### src/rtl/capture_defs.vh
// rtl/capture_defs.vh - shared width/depth constants for the flag capture block
`ifndef CAPTURE_DEFS_VH
`define CAPTURE_DEFS_VH
`define CAP_SEQ_W 3
`define CAP_CNT_W 8
`define CAP_DEPTH_DEF 4
`endif

### src/rtl/flag_capture_fifo_pkg.sv
// rtl/flag_capture_fifo_pkg.sv - constants and helpers for flag_capture_fifo
package flag_capture_fifo_pkg;
`include "capture_defs.vh"

    localparam int SEQ_W     = `CAP_SEQ_W;
    localparam int CNT_W     = `CAP_CNT_W;
    localparam int DEPTH_DEF = `CAP_DEPTH_DEF;

    // Event counter that sticks at all-ones instead of wrapping
    function automatic logic [CNT_W-1:0] sat_inc(input logic [CNT_W-1:0] v);
        return (v == '1) ? v : v + 1'b1;
    endfunction
endpackage

### src/rtl/flag_capture_fifo_if.sv
// rtl/flag_capture_fifo_if.sv - valid/ready output port of the capture FIFO
interface flag_capture_fifo_if
    import flag_capture_fifo_pkg::*;
#(
    parameter int W = 5
);
    logic             out_valid;
    logic             out_ready;
    logic [W-1:0]     out_data;
    logic [SEQ_W-1:0] out_seq;

    modport master (
        output out_valid,
        output out_data,
        output out_seq,
        input  out_ready
    );

    modport slave (
        input  out_valid,
        input  out_data,
        input  out_seq,
        output out_ready
    );
endinterface

### src/rtl/capture_fifo_mem.sv
// rtl/capture_fifo_mem.sv - show-ahead storage with pointers and explicit occupancy
module capture_fifo_mem #(
    parameter int DEPTH = 4,
    parameter int DW    = 8,
    localparam int AW   = $clog2(DEPTH),
    localparam int LW   = AW + 1
) (
    input  logic          clk,
    input  logic          reset,
    input  logic          push,
    input  logic          pop,
    input  logic [DW-1:0] wdata,
    output logic [DW-1:0] rdata,
    output logic [LW-1:0] level
);
    logic [DW-1:0] mem [DEPTH];
    logic [AW-1:0] wr_ptr;
    logic [AW-1:0] rd_ptr;

    // Head is read combinationally so an entry is visible right after its push edge
    assign rdata = mem[rd_ptr];

    // Storage, pointers and occupancy; push while full relies on the caller also popping
    always_ff @(posedge clk or negedge reset) begin
        if (!reset) begin
            for (int i = 0; i < DEPTH; i++) begin
                mem[i] <= '0;
            end
            wr_ptr <= '0;
            rd_ptr <= '0;
            level  <= '0;
        end else begin
            if (push) begin
                mem[wr_ptr] <= wdata;
                wr_ptr      <= wr_ptr + 1'b1;
            end
            if (pop) begin
                rd_ptr <= rd_ptr + 1'b1;
            end
            case ({push, pop})
                2'b10:   level <= level + 1'b1;
                2'b01:   level <= level - 1'b1;
                default: level <= level;
            endcase
        end
    end
endmodule

### src/rtl/flag_capture_fifo.sv
// rtl/flag_capture_fifo.sv - captures counter value on each flag rising edge into a FIFO
module flag_capture_fifo
    import flag_capture_fifo_pkg::*;
#(
    parameter int DEPTH = DEPTH_DEF,
    parameter int W     = 5,
    localparam int LW   = $clog2(DEPTH) + 1
) (
    input  logic                 clk,
    input  logic                 reset,
    input  logic [W-1:0]         q_in,
    input  logic                 flag_in,
    flag_capture_fifo_if.master  cap,
    output logic [LW-1:0]        level,
    output logic                 overflow,
    output logic [CNT_W-1:0]     flag_count
);
    logic             flag_d;
    logic             rise;
    logic             pop;
    logic             room;
    logic             push;
    logic [SEQ_W-1:0] seq;
    logic [W+SEQ_W-1:0] head;

    assign rise          = flag_in & ~flag_d;
    assign cap.out_valid = (level != '0);
    assign pop           = cap.out_valid & cap.out_ready;
    // A full FIFO still has room when the head leaves on the same edge
    assign room          = (level < LW'(DEPTH)) | pop;
    assign push          = rise & room;
    assign cap.out_data  = head[W+SEQ_W-1:SEQ_W];
    assign cap.out_seq   = head[SEQ_W-1:0];

    // Edge detector resets high so a flag held through reset release is ignored
    always_ff @(posedge clk or negedge reset) begin
        if (!reset) begin
            flag_d <= 1'b1;
        end else begin
            flag_d <= flag_in;
        end
    end

    // Sequence tag advances only for accepted captures; drops make overflow sticky
    always_ff @(posedge clk or negedge reset) begin
        if (!reset) begin
            seq        <= '0;
            overflow   <= 1'b0;
            flag_count <= '0;
        end else begin
            if (push) begin
                seq <= seq + 1'b1;
            end
            if (rise && !room) begin
                overflow <= 1'b1;
            end
            if (rise) begin
                flag_count <= sat_inc(flag_count);
            end
        end
    end

    capture_fifo_mem #(
        .DEPTH (DEPTH),
        .DW    (W + SEQ_W)
    ) u_mem (
        .clk   (clk),
        .reset (reset),
        .push  (push),
        .pop   (pop),
        .wdata ({q_in, seq}),
        .rdata (head),
        .level (level)
    );
endmodule

### src/flat_wrapper.sv
// flat-port wrapper written by rule: the top's interface ports become plain ports
module flag_capture_fifo_flat import flag_capture_fifo_pkg::*;
#(
    parameter int DEPTH = DEPTH_DEF,
    parameter int W     = 5,
    localparam int LW   = $clog2(DEPTH) + 1
)
  (clk, reset, q_in, flag_in, level, overflow, flag_count, cap_out_valid, cap_out_data, cap_out_seq, cap_out_ready);
  flag_capture_fifo_if #(.W(W)) cap_i ();
  input  logic clk;
  input  logic reset;
  input  logic [W-1:0] q_in;
  input  logic flag_in;
  output logic [LW-1:0] level;
  output logic overflow;
  output logic [CNT_W-1:0] flag_count;
  output wire logic [$bits(cap_i.out_valid)-1:0] cap_out_valid;
  output wire logic [$bits(cap_i.out_data)-1:0] cap_out_data;
  output wire logic [$bits(cap_i.out_seq)-1:0] cap_out_seq;
  input wire logic [$bits(cap_i.out_ready)-1:0] cap_out_ready;
  assign cap_out_valid = cap_i.out_valid;
  assign cap_out_data = cap_i.out_data;
  assign cap_out_seq = cap_i.out_seq;
  assign cap_i.out_ready = cap_out_ready;
  flag_capture_fifo #(.DEPTH(DEPTH), .W(W)) u_core (.clk(clk), .reset(reset), .q_in(q_in), .flag_in(flag_in), .cap(cap_i), .level(level), .overflow(overflow), .flag_count(flag_count));
endmodule
### config.mk
export PLATFORM = ihp-sg13g2
export DESIGN_NAME = flag_capture_fifo_flat
export DESIGN_NICKNAME = d
export VERILOG_FILES = /design/src/rtl/flag_capture_fifo_pkg.sv /design/src/rtl/flag_capture_fifo_if.sv /design/src/rtl/capture_fifo_mem.sv /design/src/rtl/flag_capture_fifo.sv /design/src/flat_wrapper.sv
export VERILOG_INCLUDE_DIRS = /design/src /design/src/rtl
export SDC_FILE = /design/constraint.sdc
export NUM_CORES = 1
export LEC_CHECK = 0
export ABC_CLOCK_PERIOD_IN_PS = 2800
export BUFFER_PORTS_ARGS = -buffer_cell sg13g2_buf_2
export CORE_MARGIN = 22
export CORE_UTILIZATION = 35
export CTS_BUF_LIST = sg13g2_buf_8
export CTS_CLUSTER_DIAMETER = 30
export DETAILED_ROUTE_END_ITERATION = 6
export PLACE_DENSITY = 0.56
export SKIP_CTS_REPAIR_TIMING = 1
export SLEW_MARGIN = 10
export SYNTH_ARGS = -nofsm -noshare
export SYNTH_HDL_FRONTEND = slang
export SYNTH_HIERARCHICAL = 1
export SYNTH_SLANG_ARGS = --single-unit
### constraint.sdc
create_clock -name clk -period 2.8 [get_ports clk]
set_clock_uncertainty 0.1 [all_clocks]
set_input_delay 0.14 -clock clk [delete_from_list [all_inputs] [get_ports clk]]
set_output_delay 0.14 -clock clk [all_outputs]
set_load 0.02 [all_outputs]
==> metrics.csv, run 1 <==
metric;value;unit
Clock transition at path regs;0.03;ns
1st-iter DRT viols;66;
period utilization;60.2;%
grt ovf;0;
Reg2Reg Launch Point;u_core/flag_d;
Detail Route Antenna Nets;0;
largest net degree at the start of global routing;9;
post-layout util;41.0;%
synthesis-to-finish area growth;13.2;%
data required time at the worst endpoint;2.75;ns
Num CTS Buffers;9;
pwr/cell area;592;nW/um^2
clock root cell;buf_8;
CP Launch Type;input pin;
Skew-Pair Late Insertion Delay;0.17;ns
Detail Route Metal4 WL;15;um
max-fanout violation count;0;
final wirelength;6520;um
Netlist cell types;26;
DR DRC count;0;
Ys Warns;5;
Slew HR;79.5;%
routed length per instance;31.0;um
Inserted Diodes;0;
CTS H-tree depth;3;
VDD IR max;0.00667;V
worst reg2reg path depth;4;
Yosys top cell area share;61.2;%
Metal3 wire length;3030;um
layout cell share with drive strength beyond 1;20.0;%
minimum clock period;1.69;ns
core box area;11500;sq um
Worst EP arrival;1.64;ns
Die ar.;23400;sq um
Simple-Gate Fraction of Synth Area;8.24;%
leading area contributor after synthesis;dfrbpq_1;
crit path launch;flag_in;
Fin. Hold Viols;0;
synthesized instance count;162;
Reg-to-Reg End;u_core/u_mem/mem[8];
Finish-stage setup viols;0;
hpwl dp;4760;um
reg2reg setup slack;1.30;ns
num rows;28;
CTS tree;built;
Mapped Nets;171;
Buffers on Ports;29;
Setup TNS;0;ns
mean number of vias per cell;6.39;
Tap Count;0;
Max Slew Vio Count;0;
xor/xnor cell area share of the yosys netlist;3.49;%
Area contributors post-synth;dfrbpq_1, mux2_1, mux4_1;
Hold Path Class;input pin to flip-flop;
I/O Pins;30;
number of nets in the layout;217;
most frequent cells in the layout;dfrbpq_1, mux2_1, buf_2;
GRT Overall Usage;3.92;%
largest family of logic cells by synthesized area;multiplexers;
Sink Count;52;
post-synthesis mux area share;23.5;%
worst-case clock buffer depth;2;
die span in x;153;um
first-pass GRT wire length;10100;um
RSZ-0062 raised after global routing;false;
fill count;681;
measured slew at the worst slew-check pin;0.513;ns
Syn Area/Cell;25.7;sq um
Metal2 Wirelength;3470;um
Initial Utilization;36.2;%
Synth Cell Area;4160;sq um
sequential-to-total area share from yosys stat;61.2;%
RD Place Congestion;0.508;
Die Y;153;um
Max Cap Viol;0;
commonest non-fill, non-tap cell in the layout;dfrbpq_1;
flops & latches, synth;52;
Hold Crit Depth;2;
status;complete, no violations;
Worst Setup EP;u_core/u_mem/mem[8];
vias in the first global route;1528;
f_max;593;MHz
crit path kind;input pin to flip-flop;
initial antenna violation count;0;
vias;1341;
Setup crit end kind;flip-flop;
crit-path max FO;8;
DR pass1 iterations;4;
post-synthesis compound-gate area fraction;1.79;%
leakage power;451;nW
## layer usage
metal	track usage [%]	part of all wire, %	vias up
Metal1	-	-	724
Metal2	9.29	53	613
Metal3	6.68	46	4
Metal4	0	0.23	0
Metal5	0	0	-
## metrics by stage
stage               area, sq um  instances  worst slack (ns)  hold slack [ns]  power [mW]
global placement           4460        196              1.28            0.175        2.37
global route               4710        210              1.01           0.0690        2.91
finish                     4710        210              1.11           0.0767        2.79
floorplan                  4160        162              1.56           0.0908        2.13
CTS                        4690        209              1.26          -0.0107        2.82
detailed placement         4460        196              1.25            0.179        2.40
## cells by family after synthesis
group,Yosys count
simple gates,36
xor+xnor,10
compound gates,8
mux,45
flops,52
buf+inv,11
## cell type report
cell class              count  area (sq um)  area share (%)
flip-flops and latches     52          2550            54.1
multi-input cells          99          1540            32.7
repair buffers             39           345            7.32
clock buffers               9           212            4.51
inverters                   7          43.5           0.925
clock inverters             4          21.8           0.462
## worst min-delay path by stage
stage                           startpoint                     end  slack, ns
global route                       q_in[2]     u_core/u_mem/mem[5]       0.07
detailed placement  u_core/u_mem/rd_ptr[0]  u_core/u_mem/rd_ptr[0]       0.18
global placement           u_core/overflow         u_core/overflow       0.17
floorplan                          flag_in           u_core/flag_d       0.09
finish                             q_in[1]    u_core/u_mem/mem[28]       0.08
CTS                                flag_in           u_core/flag_d      -0.01
## synthesized netlist by cell type
master,n
a21oi_1,4
a22oi_1,1
and2_1,6
and3_1,1
and4_1,1
and4_2,1
buf_1,3
buf_2,1
dfrbpq_1,52
inv_1,6
inv_4,1
mux2_1,37
mux4_1,8
nand2_1,7
nand2b_1,2
nand3_1,4
nand3b_1,1
nand4_1,3
nor2_1,5
nor2_2,1
nor2b_1,2
nor3_2,1
o21ai_1,3
or3_1,1
xnor2_1,6
xor2_1,4
## sequential cells by signal, indices dropped and copies added (netlist names)
name and cells:
u_core/flag_count 8, u_core/flag_d 1, u_core/overflow 1, u_core/seq 3, u_core/u_mem/level 3, u_core/u_mem/mem 32
u_core/u_mem/rd_ptr 2, u_core/u_mem/wr_ptr 2
## power breakdown
part	switching (mW)	internal, mW
Sequential	0.167	1.46
Clock	0.177	0.241
Combinational	0.310	0.430
## critical path: stages
cell,delay (ns)
dlygate4sd3_1,0.34
buf_2,0.09
and2_1,0.12
and2_1,0.23
nand3b_1,0.48
mux2_1,0.23
Power figures use the tool's default switching activity.
==> run 2, diff against run 1 <==
- ABC_CLOCK_PERIOD_IN_PS: 2800 -> 1400
- PLACE_DENSITY: 0.56 -> 0.58
- clock period: 2.8 -> 1.4 ns (I/O delays scaled with it)
==> metrics.csv, run 2 (same netlist as run 1, synthesis figures left out) <==
metric;value;unit;change
Die Y;153;um;unchanged
Clock transition at path regs;0.03;ns;about the same
Buffers on Ports;29;;unchanged
Die ar.;23400;sq um;unchanged
vias in the first global route;1586;;+3.8%
synthesis-to-finish area growth;15.1;%;
Num CTS Buffers;9;;unchanged
num rows;28;;unchanged
mean number of vias per cell;6.31;;-1.2%
layout cell share with drive strength beyond 1;21.6;%;+1.6 points
CTS H-tree depth;3;;unchanged
max-fanout violation count;0;;unchanged
Inserted Diodes;0;;unchanged
DR pass1 iterations;4;;unchanged
reg2reg setup slack;0.12;ns;-1.18 ns
most frequent cells in the layout;dfrbpq_1, mux2_1, buf_2;;
top cell family by delay on the critical path;simple AND/OR/NAND/NOR gates;;
first-pass GRT wire length;9940;um;-1.3%
minimum clock period;1.28;ns;
most used cell, CP;and2_1;;
number of nets in the layout;225;;+3.7%
crit path kind;flip-flop to flip-flop;;
Slowest cell on crit path;and2_1;;
Fin. Hold Viols;0;;unchanged
I/O Pins;30;;unchanged
final wirelength;6350;um;-2.5%
Skew-Pair Late Insertion Delay;0.18;ns;about the same
fill count;686;;+0.73%
worst-path cell chain;and2_1, and2_1, nand2_1, nor2_2, buf_8, mux2_1;;
max reg flops;32;;unchanged
CP Launch Type;flip-flop;;
Max Cap Viol;0;;unchanged
Worst EP arrival;1.24;ns;-0.40 ns
routed length per instance;29.1;um;-6.1%
top flop regs;u_core/u_mem/mem (32), u_core/flag_count (8);;
data required time at the worst endpoint;1.36;ns;-1.39 ns
final cell count without fillers;218;;+3.8%
Detail Route Antenna Nets;0;;unchanged
core box area;11500;sq um;unchanged
leakage power;447;nW;-0.92%
Hold Path Class;input pin to flip-flop;;
initial antenna violation count;0;;unchanged
Tap Count;0;;unchanged
1st-iter DRT viols;53;;-20%
grt ovf;0;;unchanged
status;complete, no violations;;
vias;1375;;+2.5%
measured slew at the worst slew-check pin;0.293;ns;-0.220 ns
hpwl dp;4500;um;-5.6%
Worst path max stage delay;0.23;ns;-0.25 ns
RSZ-0062 raised after global routing;false;;
DR DRC count;0;;unchanged
Post-Place Cells;203;;+3.6%
Sink Count;52;;unchanged
f_max;779;MHz;
Finish-stage setup viols;0;;unchanged
largest net degree at the start of global routing;9;;unchanged
worst-case clock buffer depth;2;;unchanged
commonest non-fill, non-tap cell in the layout;dfrbpq_1;;
Slew HR;88.3;%;+8.8 points
die span in x;153;um;unchanged
GRT Overall Usage;3.90;%;-0.025 points
CTS tree;built;;
critical path buffer and inverter count;1;;-1
crit-path max FO;8;;unchanged
Setup TNS;0;ns;unchanged
pwr/cell area;1160;nW/um^2;+97%
Max Slew Vio Count;0;;unchanged
Initial Utilization;36.2;%;unchanged
clock root cell;buf_8;;
VDD IR max;0.0140;V;+110%
RD Place Congestion;0.513;;+0.93%
Setup crit end kind;flip-flop;;
most flop-heavy register;u_core/u_mem/mem;;
Min Hold Slack;0.0115;ns;-0.0651 ns
period utilization;91.7;%;
-- run 2: cell types whose count changed in the layout (fill, tap and decap cells not counted), sizes merged --
| cell | before | now |
|---|---|---|
| buf | 47 | 55 |
-- run 2: final timing paths --
check / cells past startpoint / start / to
worst min register to register: 1 / u_core/u_mem/rd_ptr[1] / u_core/u_mem/rd_ptr[1]
worst max register to register: 6 / u_core/flag_d / u_core/u_mem/mem[17]
min in group asynchronous: 2 / reset / u_core/u_mem/mem[10]
max in group asynchronous: 3 / reset / u_core/u_mem/mem[8]
worst max-delay path: 6 / u_core/flag_d / u_core/u_mem/mem[17]
worst min-delay path: 2 / q_in[3] / u_core/u_mem/mem[22]
-- run 2: layer usage --
metal	track usage [%]	routed length, um
Metal2	8.12	2960
Metal3	7.30	3280
Metal4	0.235	103
Metal5	0	0
-- run 2: power breakdown --
part | internal, mW | total, mW | switching [mW]
Sequential | 2.92 | 3.25 | 0.324
Clock | 0.482 | 0.843 | 0.361
Combinational | 0.873 | 1.49 | 0.614
-- run 2: metrics by stage --
| step | cell area, sq um | power, mW | setup WS (ns) | util [%] |
|---|---|---|---|---|
| 3_5_place_dp | 4520 | 4.78 | 0.0197 | 39.3 |
| 3_3_place_gp | 4520 | 4.77 | 0.0730 | 39.3 |
| 4_1_cts | 4750 | 5.64 | 0.0141 | 41.4 |
| 5_1_grt | 4790 | 5.84 | 0.0617 | 41.7 |
| 6_report | 4790 | 5.58 | 0.117 | 41.7 |
| 2_1_floorplan | 4160 | 4.26 | 0.157 | - |
-- run 2: cell type report --
class | instances | area (sq um) | share of cell area, %
Timing Repair Buffer | 47 | 426 | 8.90
Clock inverter | 4 | 21.8 | 0.455
Sequential cell | 52 | 2550 | 53.2
Multi-Input combinational cell | 99 | 1540 | 32.1
Inverter | 7 | 43.5 | 0.909
Clock buffer | 9 | 212 | 4.43
==> run 3, diff against run 2 <==
- CORE_UTILIZATION: 35 -> 51
- PLACE_DENSITY: 0.58 -> 0.79
==> metrics.csv, run 3 (same netlist as run 1, synthesis figures left out) <==
metric;value;unit;change
status;complete, no violations;;
fill count;375;;-45%
top flop regs;u_core/u_mem/mem (32), u_core/flag_count (8);;
routed length per instance;30.2;um;+3.7%
clock root cell;buf_8;;
die span in x;134;um;-12%
I/O Pins;30;;unchanged
max-fanout violation count;0;;unchanged
worst reg2reg path depth;6;;unchanged
Inserted Diodes;0;;unchanged
RSZ-0062 raised after global routing;false;;
DR pass1 iterations;4;;unchanged
part of the power in registers;58.6;%;+0.4 points
RD Place Congestion;0.498;;-2.8%
Max Slew Vio Count;0;;unchanged
post-layout util;61.7;%;+20 points
Hold Path Class;input pin to flip-flop;;
Die ar.;18000;sq um;-23%
hpwl dp;4990;um;+11%
most frequent cells in the layout;dfrbpq_1, mux2_1, buf_2;;
Metal3 wire length;2840;um;-13%
initial antenna violation count;0;;unchanged
multi-input logic area;1540;sq um;+0.12%
Logic pwr share;26.7;%;about the same
Min Hold Slack;0.00984;ns;-0.00168 ns
pwr/cell area;1160;nW/um^2;about the same
Slew HR;91.0;%;+2.7 points
CTS H-tree depth;3;;unchanged
NetSw;1.34;mW;+3.5%
Sink Count;52;;unchanged
Max Cap Viol;0;;unchanged
leakage power;222;nW;-50%
switching part of the total power;23.9;%;+0.58 points
Buffers on Ports;29;;unchanged
worst-case clock buffer depth;2;;unchanged
Num CTS Buffers;9;;unchanged
vias;1434;;+4.3%
1st-iter DRT viols;45;;-15%
Finish-stage setup viols;0;;unchanged
first-pass GRT wire length;10300;um;+3.7%
crit path kind;flip-flop to flip-flop;;
largest net degree at the start of global routing;9;;unchanged
core box area;7850;sq um;-32%
most flop-heavy register;u_core/u_mem/mem;;
register area;2550;sq um;unchanged
GRT Overall Usage;5.36;%;+1.5 points
Setup crit end kind;flip-flop;;
minimum clock period;1.26;ns;-0.0277 ns
Detail Route Metal4 WL;85;um;-17%
VDD IR max;0.00444;V;-68%
measured slew at the worst slew-check pin;0.225;ns;-0.0679 ns
Int Pwr;4.29;mW;+0.21%
crit-path max FO;5;;-3
Detail Route Antenna Nets;0;;unchanged
CTS tree;built;;
layout cell share with drive strength beyond 1;22.3;%;+0.71 points
Skew-Pair Late Insertion Delay;0.17;ns;about the same
max reg flops;32;;unchanged
CP Launch Type;flip-flop;;
Die Y;134;um;-12%
Metal2 Wirelength;3720;um;+25%
synthesis-to-finish area growth;16.3;%;
Tap Count;0;;unchanged
mean number of vias per cell;6.52;;+3.3%
Clock transition at path regs;0.03;ns;about the same
vias in the first global route;1518;;-4.3%
number of nets in the layout;227;;+0.89%
Clk pwr share;14.7;%;-0.4 points
f_max;796;MHz;+2.2%
Fin. Hold Viols;0;;unchanged
Hold Crit Depth;2;;unchanged
grt ovf;0;;unchanged
period utilization;89.7;%;-2.0 points
commonest non-fill, non-tap cell in the layout;dfrbpq_1;;
num rows;23;;-18%
data required time at the worst endpoint;1.35;ns;about the same
Initial Utilization;53.0;%;+17 points
final wirelength;6650;um;+4.7%
Worst EP arrival;1.20;ns;-0.04 ns
DR DRC count;0;;unchanged
==> run 3: cell types whose count changed in the layout (fill, tap and decap cells not counted) <==
cell,before,now
buf_4,0,2
buf_2,33,32
dlygate4sd3_1,1,3
and2_2,0,1
buf_1,12,11
and2_1,6,5
==> run 3: worst paths after layout <==
| path | from | endpoint | slack [ns] |
|---|---|---|---|
| max | u_core/u_mem/level[2] | u_core/u_mem/level[1] | 0.14 |
| min | q_in[4] | u_core/u_mem/mem[23] | 0.01 |
| max reg2reg | u_core/u_mem/level[2] | u_core/u_mem/level[1] | 0.14 |
| min reg2reg | u_core/overflow | u_core/overflow | 0.19 |
| max in group asynchronous | reset | u_core/u_mem/mem[12] | 0.73 |
| min in group asynchronous | reset | u_core/flag_count[7] | 0.03 |
==> run 3: layout make-up <==
cell class / instances / area share (%)
clock buffer: 9 / 4.39
clock inverter: 4 / 0.450
inverter: 7 / 0.900
multi-input combinational: 99 / 31.8
sequential: 52 / 52.7
timing repair buffer: 49 / 9.75
==> run 3: metal layers <==
metal / global-route usage, % / vias up / part of all wire [%]
Metal1: - / 746 / -
Metal2: 14.1 / 669 / 56
Metal3: 8.09 / 19 / 43
Metal4: 0 / 0 / 1.3
Metal5: 0 / - / 0
==> run 3: power groups by stage <==
stage	sequential [mW]	clock, mW	combinational [mW]
2_1_floorplan	3.23	0	1.03
3_3_place_gp	3.27	0	1.47
3_5_place_dp	3.32	0	1.52
4_1_cts	3.31	0.852	1.52
5_1_grt	3.36	0.897	1.61
6_report	3.30	0.827	1.50
==> run 3: stage by stage <==
step	cell area [sq um]	TNS, ns	cells	setup slack [ns]	power, mW
after CTS	4770	-0.304	216	-0.0520	5.68
after floorplan	4160	0	162	0.157	4.26
after global routing	4840	0	220	0.0298	5.87
after detailed placement	4540	-0.192	203	-0.0342	4.84
final	4840	0	220	0.144	5.63
after global placement	4540	0	203	0.0772	4.74
==> run 3: worst max-delay path, cell delays in order (launching register included) <==
cell,delay [ns]
dfrbpq_1,0.20
nand2b_1,0.10
and2_2,0.17
buf_1,0.14
nor2b_1,0.17
mux2_1,0.13
xor2_1,0.11
